[src/rtl/cond_reg_file.sv]
// rtl/cond_reg_file.sv - conditional register file with NZCV flag register
module cond_reg_file #(
    parameter int W  = 4,
    parameter int AW = 4
) (
    input  logic          clk,
    input  logic          rst_n,
    input  logic [AW-1:0] ra1,
    input  logic [AW-1:0] ra2,
    output logic [W-1:0]  rd1,
    output logic [W-1:0]  rd2,
    input  logic [AW-1:0] wa,
    input  logic [W-1:0]  wd,
    input  logic          we,
    input  logic          flag_we,
    input  logic [3:0]    cond,
    input  logic          alu_n,
    input  logic          alu_z,
    input  logic          alu_co,
    input  logic          alu_ovf,
    output logic [3:0]    flags,
    output logic          cond_pass
);

    localparam int DEPTH = 1 << AW;

    logic [W-1:0] regs [DEPTH];
    logic         flag_n;
    logic         flag_z;
    logic         flag_c;
    logic         flag_v;

    // Reads show the stored contents; a same-cycle write is not bypassed.
    assign rd1 = regs[ra1];
    assign rd2 = regs[ra2];

    assign flag_n = flags[3];
    assign flag_z = flags[2];
    assign flag_c = flags[1];
    assign flag_v = flags[0];

    // Evaluate the condition code against the held flags only, never the ALU flags.
    always_comb begin
        cond_pass = 1'b0;
        case (cond)
            4'b0000: cond_pass = flag_z;
            4'b0001: cond_pass = !flag_z;
            4'b0010: cond_pass = flag_c;
            4'b0011: cond_pass = !flag_c;
            4'b0100: cond_pass = flag_n;
            4'b0101: cond_pass = !flag_n;
            4'b0110: cond_pass = flag_v;
            4'b0111: cond_pass = !flag_v;
            4'b1000: cond_pass = flag_c && !flag_z;
            4'b1001: cond_pass = !flag_c || flag_z;
            4'b1010: cond_pass = (flag_n == flag_v);
            4'b1011: cond_pass = (flag_n != flag_v);
            4'b1100: cond_pass = !flag_z && (flag_n == flag_v);
            4'b1101: cond_pass = flag_z || (flag_n != flag_v);
            4'b1110: cond_pass = 1'b1;
            default: cond_pass = 1'b0;
        endcase
    end

    // Register array: cleared asynchronously, written only when the condition holds.
    always_ff @(posedge clk or negedge rst_n) begin
        if (!rst_n) begin
            for (int i = 0; i < DEPTH; i++) begin
                regs[i] <= '0;
            end
        end else if (we && cond_pass) begin
            regs[wa] <= wd;
        end
    end

    // Flag register: the new flags only influence cond_pass from the next cycle.
    always_ff @(posedge clk or negedge rst_n) begin
        if (!rst_n) begin
            flags <= 4'b0000;
        end else if (flag_we && cond_pass) begin
            flags <= {alu_n, alu_z, alu_co, alu_ovf};
        end
    end

endmodule
[config.mk]
export PLATFORM = asap7
export DESIGN_NAME = cond_reg_file
export DESIGN_NICKNAME = d
export VERILOG_FILES = /design/src/rtl/cond_reg_file.sv
export SDC_FILE = /design/constraint.sdc
export NUM_CORES = 1
export LEC_CHECK = 0
export BUFFER_PORTS_ARGS = -buffer_cell BUFx2_ASAP7_75t_R
export CAP_MARGIN = 10
export CORE_MARGIN = 3
export CORE_UTILIZATION = 55
export CORNER = BC
export CTS_CLUSTER_DIAMETER = 20
export DETAILED_ROUTE_END_ITERATION = 7
export MAX_ROUTING_LAYER = M5
export PLACE_DENSITY = 0.76
export SETUP_SLACK_MARGIN = 15.0
export SYNTH_ARGS = -nofsm -noshare
export SYNTH_HDL_FRONTEND = slang
export SYNTH_SLANG_ARGS = --single-unit
[constraint.sdc]
# times in ps, capacitances in fF
create_clock -name clk -period 290 [get_ports clk]
set_input_delay 58 -clock clk [delete_from_list [all_inputs] [get_ports clk]]
set_output_delay 58 -clock clk [all_outputs]
set_load 5 [all_outputs]
==> results.yml, run 1 <==
status:
  status: "finished clean"
final_layout:
  fill_cells: 721
  area_delta_synth_final_pct: 11.67
  insertedDiodeCount: 0
  final_util_pct: 63.60
  nets: 702
  drive_above_1_share_pct: 31.86
  multi_input_area_um2: 41.31
  seqCellArea_um2: 25.78
global_routing:
  grt_max_degree: 51
  track_usage_pct: 8.739
  grt_pass1_wl_mm: 2.738
  grt_pass1_vias: 5223
  grt.overflow.total: 0
synthesis:
  synthFlopType: "DFFASRHQNx1"
  syn_avg_cell_area_um2: 0.1288
  synthTopCellsByArea: "DFFASRHQNx1 34%, AND4x1 9.4%, OA211x2 8.9%"
  yosys.area.top_type: "DFFASRHQNx1"
  seq_area_frac_synth_pct: 34.38
  ys_ff_latch: 68
  netlist-cell-type-count: 28
  synthesis.area_um2: 74.99
  netlist_instances: 582
  yosys.area.top_type_share_pct: 34.38
  yosysWarnings: 1
  ys_async_sr_fraction_pct: 100.0
placement:
  placement.io_buffers: 40
  dp_hpwl_mm: 1.331
  place_congestion: 0.6499
route:
  drt_wl_total_mm: 1.789
  num_vias: 5876
  wl_m3_um: 876
  drt-pass1-iter-count: 4
  drc: 0
  drtIter0Drc: 226
  drt-wirelength-per-cell_um: 2.348
  dr_wl_m4_um: 208
  routedLengthm2_um: 663
  ant_nets: 0
  vias_per_cell: 7.711
cts:
  cts.sinks: 68
  clk_pin_slew_worst_paths_ps: 17
  hold_buffers: 0
  root_buffer: "BUFx4"
  cts_tree: "built"
  cts_made_buffers: 9
  h-tree-depth: 3
  clk_latency_ps: 48
  max-clock-path-buffers: 2
sta:
  fin_crit_ps: 273.1
  fmax_ghz: 3.661
  hold_viol: 0
  fin_setup_tns_ps: 0
  setup_viol_count_final: 0
  fin_skew_ps: 3.247
  finalMaxSlewViolations: 0
  rsz0062_at_grt: "yes"
  slew_headroom_pct: 60.49
  tightest_slew_ps: 126.4
  period_share_pct: 94.19
critical_path:
  worstSetupPathType: "reg2out"
  worstPathMaxFanout: 2
  cp.buffers_inverters: 1
  endpoint_kind: "output pin"
  max_stage_delay_ps: 48
  path_delay_family: "simple AND/OR/NAND/NOR gates"
  cp_slowest_cell: "DFFASRHQNx1"
  arrival_ps: 215
  required_ps: 232
  start_kind: "flip-flop"
  crit_chain: "XNOR2x1 > AND4x1 > OA211x2 > AOI211x1 > AND2x2 > BUFx6f"
pwr:
  clkPwrFrac_pct: 20.5
  swShare_pct: 37.67
  power_density_mw_per_mm2: 16330
  p_sw_mw: 0.5153
  ir_worst_vdd_uv: 6889
  p_seq_share_pct: 37.1
  comb_power_share_pct: 42.4
  p_leak_nw: 44.17
  internal-power_mw: 0.8524
die:
  start_util_pct: 56.95
  core_area_um2: 131.7
  ios: 41
  die_area_um2: 312.4
  die_h_um: 17.68
  rows: 42
  die_x_um: 17.68
run:
  maxCapViolations: 0
min_path:
  hold_path.class: "in2async"
-- routing by layer --
| layer | GRT usage (%) | vias up | part of all wire, % |
|---|---|---|---|
| M7 | - | - | 0 |
| M6 | - | 0 | 0 |
| M5 | 1.637 | 0 | 2.2 |
| M4 | 2.321 | 37 | 12 |
| M3 | 13.56 | 434 | 49 |
| M2 | 14.96 | 3245 | 37 |
| M1 | - | 2160 | - |
-- power by group through the flow --
stage	registers (mW)	logic [mW]	clock network, mW
floorplan	0.500	0.490	0
global placement	0.515	0.553	0
detailed placement	0.516	0.559	0
CTS	0.507	0.572	0.285
global route	0.512	0.602	0.294
finish	0.508	0.579	0.281
-- synth_stat cells, drive strengths merged (5+ instances only) --
library cell / instances
OA21: 9
AND3: 17
NAND2: 60
AND4: 75
NOR2: 13
OR3: 19
OA211: 57
NAND3: 17
AND2: 5
DFFASRHQN: 68
INV: 82
AO21: 103
BUF: 47
-- path summary, 6_finish.rpt --
| path | startpoint | end | slack [ps] | depth (start not counted) |
|---|---|---|---|---|
| max | flags[3] | cond_pass | 17 | 6 |
| min | rst_n | regs[14] | 21 | 1 |
| max reg2reg | flags[3] | regs[2] | 22 | 9 |
| min reg2reg | regs[22] | regs[22] | 51 | 2 |
| max in group asynchronous | rst_n | regs[45] | 200 | 2 |
| min in group clk | alu_co | flags[1] | 32 | 3 |
-- timing repair --
action                                  4_1_cts  5_1_grt
resized for setup                             3        7
endpoints found under the setup margin        1        8
setup buffers                                 3        1
pin swaps                                     4        5
gates cloned                                  0        1
-- state kept, by name, summed over array words and instances (netlist names) --
name	cells
regs	64
flags	4
-- worst register-to-register path: cells and delay by family, from the launching register on --
kind | cells | stage delay [ps]
AND/OR/NAND/NOR | 2 | 79
XOR/XNOR | 1 | 21
flip-flops | 1 | 48
buffers and inverters | 3 | 53
AO/OA/AOI/OAI | 3 | 53
-- metrics by stage --
stage | cells | setup WS (ps) | total power, mW | hold WS (ps) | cell area, um2
3_3_place_gp | 742 | 16.45 | 1.069 | 50.55 | 81.17
6_report | 762 | 16.86 | 1.368 | 20.52 | 83.73
3_5_place_dp | 742 | 16.33 | 1.075 | 50.52 | 81.17
4_1_cts | 760 | 11.45 | 1.364 | 24.89 | 83.43
5_1_grt | 762 | 8.472 | 1.409 | 22.76 | 83.73
2_1_floorplan | 649 | 20.74 | 0.9898 | 41.10 | 77.92
-- final cells by class --
cell class,count,area share [%]
Timing Repair Buffer,61,6.773
Inverter,82,4.336
Sequential cell,68,30.79
Tap cell,84,2.925
Tie cell,68,3.552
Clock buffer,15,2.298
Multi-Input combinational cell,384,49.33
-- cells in the final DEF (no fill, tap or decap), drive strengths merged, types with 5 or more instances in the layout --
cell       count
AND2           5
AND3          17
AND4          75
AO21         103
BUF           76
DFFASRHQN     68
INV           82
NAND2         60
NAND3         17
NOR2          13
OA21           9
OA211         57
OR3           19
TIEHI         68
-- kinds of logic after synthesis --
group                     after synthesis  share of synthesized area [%]
AOI/OAI and AO/OA                     173                          23.90
xor gates and xnor gates                2                         0.4472
buffers and inverters                 129                          10.48
DFF                                    68                          34.38
other                                   1                        0.05833
and+or+nand+nor                       209                          30.74
Note: power is estimated with default switching activity, not from simulation.
==> inputs of run 2 (changes only) <==
--- a/config.mk
+++ b/config.mk
@@ -14,6 +14,7 @@
 export DETAILED_ROUTE_END_ITERATION = 7
 export MAX_ROUTING_LAYER = M5
 export PLACE_DENSITY = 0.76
+export REMOVE_ABC_BUFFERS = 1
 export SETUP_SLACK_MARGIN = 15.0
 export SYNTH_ARGS = -nofsm -noshare
 export SYNTH_HDL_FRONTEND = slang
==> results.yml, run 2 (synthesized netlist as in run 1, its figures left out) <==
route:
  vias_per_cell: 7.619
  drc: 0
  ant_nets: 0
  drt-wirelength-per-cell_um: 2.320
  drtIter0Drc: 282
  num_vias: 5745
  drt_wl_total_mm: 1.749
  drt-pass1-iter-count: 4
critical_path:
  cp_slowest_cell: "DFFASRHQNx1"
  arrival_ps: 214
  worstSetupPathType: "reg2out"
  worstPathMaxFanout: 3
  endpoint_kind: "output pin"
  path_delay_family: "flip-flops"
  required_ps: 232
  max_stage_delay_ps: 50
  start_kind: "flip-flop"
  crit_chain: "XNOR2x1 > AND4x1 > OA211x2 > AOI211x1 > AND2x2 > BUFx6f"
  cp.buffers_inverters: 1
global_routing:
  grt_max_degree: 80
  grt_use_m4_pct: 2.210
  grt.overflow.total: 0
  m3_usage_pct: 13.71
  grt-busiest-layer: "M2"
  track_usage_pct: 8.644
  use_m2_pct: 14.08
  grt_pass1_vias: 5143
  grt_pass1_wl_mm: 2.693
placement:
  dp_hpwl_mm: 1.293
  placed_area_um2: 81.11
  placement.io_buffers: 40
  place_ws_ps: 11.11
  place_congestion: 0.7063
die:
  rows: 42
  die_x_um: 17.68
  core_area_um2: 131.7
  start_util_pct: 56.95
  ios: 41
  die_h_um: 17.68
  die_area_um2: 312.4
pwr:
  power.total_mw: 1.304
  p_sw_mw: 0.5144
  ir_worst_vdd_uv: 4831
  p_seq_share_pct: 38.9
  clkPwrFrac_pct: 17.2
  internal-power_mw: 0.7898
  power_density_mw_per_mm2: 15740
  swShare_pct: 39.44
  p_leak_nw: 43.53
  comb_power_share_pct: 44.0
final_layout:
  final_util_pct: 62.92
  layout_common_cells: "81 x INVx1, 69 x AND4x1, 68 x DFFASRHQNx1, 68 x TIEHIx1, 63 x AO21x1"
  final_common_cell: "INVx1"
  design_area_um2: 82.84
  multi_input_area_um2: 41.31
  drive_above_1_share_pct: 30.75
  area_delta_synth_final_pct: 10.48
  seqCellArea_um2: 25.78
  fill_cells: 728
  reg.largest.list: "regs (64), flags (4)"
  top_register: "regs"
  nets: 695
  largest_reg_flops: 64
  insertedDiodeCount: 0
sta:
  finalMaxSlewViolations: 0
  period_share_pct: 93.77
  hold_viol: 0
  slew_headroom_pct: 62.52
  setup_viol_count_final: 0
  fmax_ghz: 3.678
  tightest_slew_ps: 119.9
  fin_skew_ps: 2.229
  fin_crit_ps: 271.9
  rsz0062_at_grt: "yes"
  postLayoutSetupSlackWorst_ps: 18.08
cts:
  clk_pin_slew_worst_paths_ps: 16
  clk_latency_ps: 46
  hold_buffers: 0
  cts_tree: "built"
  cts.sinks: 68
  h-tree-depth: 3
  max-clock-path-buffers: 2
  root_buffer: "BUFx4"
  cts_made_buffers: 9
run:
  maxCapViolations: 0
status:
  status: "finished clean"
min_path:
  hold_path.class: "in2async"
==> run 2: cell count changes in the layout (fill, tap and decap cells not counted), sizes merged <==
cell  change
INV       +2
BUF      -10
==> run 2: final timing paths <==
path                               start   endpoint  slack (ps)  cells past startpoint
worst max-delay path            flags[3]  cond_pass          18                      6
worst min-delay path               rst_n   regs[17]          24                      2
worst max register to register  flags[3]   regs[60]          27                      8
worst min register to register   regs[5]    regs[5]          51                      2
max in group asynchronous          rst_n    regs[9]         225                      2
min in group clk                   alu_n   flags[3]          34                      3
==> run 2: metal layers <==
metal  wire length, um  part of all wire, %  up-vias
M7                   0                    0        -
M6                   0                    0        0
M5                  73                  4.2        0
M4                 202                   12       65
M3                 874                   50      405
M2                 598                   34     3130
M1                   -                    -     2145
==> run 2: through the flow <==
stage	hold WS [ps]	instances	TNS [ps]
global placement	50.91	738	0
global route	23.09	754	0
detailed placement	50.97	738	0
CTS	27.75	754	0
finish	24.26	754	0
floorplan	41.10	602	-22690
==> run 2: layout make-up <==
class / instances / area share [%]
multi-input combinational: 384 / 49.86
sequential: 68 / 31.12
timing repair buffer: 54 / 6.459
inverter: 82 / 4.347
tie: 68 / 3.590
tap: 84 / 2.957
clock buffer: 12 / 1.496
clock inverter: 2 / 0.1760
==> run 2: power by group through the flow <==
stage | registers [mW] | clock network [mW] | logic, mW
after floorplan | 0.500 | 0 | 0.437
after global placement | 0.514 | 0 | 0.556
after global routing | 0.512 | 0.239 | 0.596
after detailed placement | 0.515 | 0 | 0.559
final | 0.507 | 0.224 | 0.574
after CTS | 0.507 | 0.225 | 0.567
==> run 2: repair_timing <==
action / CTS / global route
gates resized for setup: 1 / 6
setup buffers: 2 / 0
hold endpoints to repair: 0 / 0
setup endpoints to repair: 5 / 9
pin swaps: 1 / 5
==> inputs of run 3 (changes only) <==
==> constraint.sdc (replaced) <==
# times in ps, capacitances in fF
create_clock -name clk -period 322 [get_ports clk]
set_input_delay 64.4 -clock clk [delete_from_list [all_inputs] [get_ports clk]]
set_output_delay 64.4 -clock clk [all_outputs]
set_load 5 [all_outputs]
==> results.yml, run 3 (synthesized netlist as in run 1, its figures left out) <==
status:
  status: "finished clean"
final_layout:
  drive_above_1_share_pct: 30.70
  fill_cells: 749
  seqCellArea_um2: 25.78
  reg.largest.list: "regs (64), flags (4)"
  final_common_cell: "INVx1"
  final_cells: 755
  layout_common_cells: "82 x INVx1, 69 x AND4x1, 68 x DFFASRHQNx1, 68 x TIEHIx1, 63 x AO21x1"
  largest_reg_flops: 64
  insertedDiodeCount: 0
  area_delta_synth_final_pct: 10.36
  multi_input_area_um2: 41.31
  top_register: "regs"
  nets: 694
cts:
  clk_latency_ps: 47
  clk_pin_slew_worst_paths_ps: 16
  cts_made_buffers: 9
  root_buffer: "BUFx4"
  cts_tree: "built"
  cts.sinks: 68
  h-tree-depth: 3
  max-clock-path-buffers: 2
placement:
  placedCellCount: 738
  placement.io_buffers: 40
  place_congestion: 0.7060
  dp_hpwl_mm: 1.272
critical_path:
  arrival_ps: 231
  required_ps: 258
  timing.critical_path.from: "flags[0]"
  endpoint_kind: "output pin"
  worstSetupPathType: "reg2out"
  reg2reg_from: "flags[3]"
  start_kind: "flip-flop"
  worstPathMaxFanout: 3
route:
  vias_per_cell: 7.625
  drtIter0Drc: 176
  drt_wl_total_mm: 1.719
  num_vias: 5757
  drc: 0
  drt-wirelength-per-cell_um: 2.277
  drt-pass1-iter-count: 4
  ant_nets: 0
min_path:
  hold_path.class: "in2async"
pwr:
  power_density_mw_per_mm2: 14550
  ir_worst_vdd_uv: 4284
  p_leak_nw: 43.25
  power.total_mw: 1.204
global_routing:
  grt_pass1_vias: 5079
  track_usage_pct: 8.471
  grt_max_degree: 86
  grt.overflow.total: 0
  grt_pass1_wl_mm: 2.655
die:
  start_util_pct: 56.95
  die_h_um: 17.68
  ios: 41
  core_area_um2: 131.7
  die_area_um2: 312.4
  rows: 42
  die_x_um: 17.68
sta:
  hold_viol: 0
  setup_viol_count_final: 0
  fin_crit_ps: 295.5
  tightest_slew_ps: 119.9
  fin_skew_ps: 3.119
  period_share_pct: 91.78
  finalMaxSlewViolations: 0
  hold_slack_ps: 38.24
  slew_headroom_pct: 62.53
  rsz0062_at_grt: "no"
  fmax_ghz: 3.384
run:
  maxCapViolations: 0
[run 3: power by group]
part,switching (mW),internal [mW]
sequential,0.0733,0.382
combinational,0.274,0.230
clock,0.107,0.138
total,0.455,0.749
[run 3: timing repair]
action	4_1_cts	5_1_grt
hold buffers	0	0
resized for setup	0	0
setup endpoints to repair	0	1
setup buffers	0	1
[run 3: critical path: stages, from the launching register on]
cell	delay [ps]
DFFASRHQNx1	51
XNOR2x1	22
OR3x1	21
OA211x2	27
AOI211x1	21
AND2x2	21
BUFx2	19
[run 3: final timing paths]
kind | end | slack, ps | cells after the start
worst max-delay path | cond_pass | 26 | 6
worst min register to register | regs[13] | 51 | 2
max in group asynchronous | regs[56] | 213 | 2
min in group clk | flags[0] | 40 | 3
worst min-delay path | regs[21] | 38 | 1
worst max register to register | regs[61] | 48 | 7
[run 3: layout make-up]
class                   instances  area share (%)
clock buffers                  16           2.237
multi-input cells             384           49.91
flip-flops and latches         68           31.15
well taps                      84           2.960
repair buffers                 53           5.814
inverters                      82           4.334
tie cells                      68           3.594
[run 3: per-layer routing]
| metal | part of all wire, % | track usage, % | routed length [um] |
|---|---|---|---|
| M4 | 12 | 2.321 | 213 |
| M7 | 0 | - | 0 |
| M2 | 34 | 13.99 | 589 |
| M6 | 0 | - | 0 |
| M5 | 3.7 | 2.141 | 63 |
| M3 | 50 | 13.12 | 851 |
[run 3: per-stage QoR]
step,util (%),setup slack [ps],cell area (um2),setup TNS [ps]
finish,62.86,26.46,82.76,0
global route,62.86,19.32,82.76,0
CTS,62.79,18.84,82.67,0
detailed placement,61.38,31.10,80.82,0
global placement,61.38,33.65,80.82,0
floorplan,-,-318.9,73.64,-20930
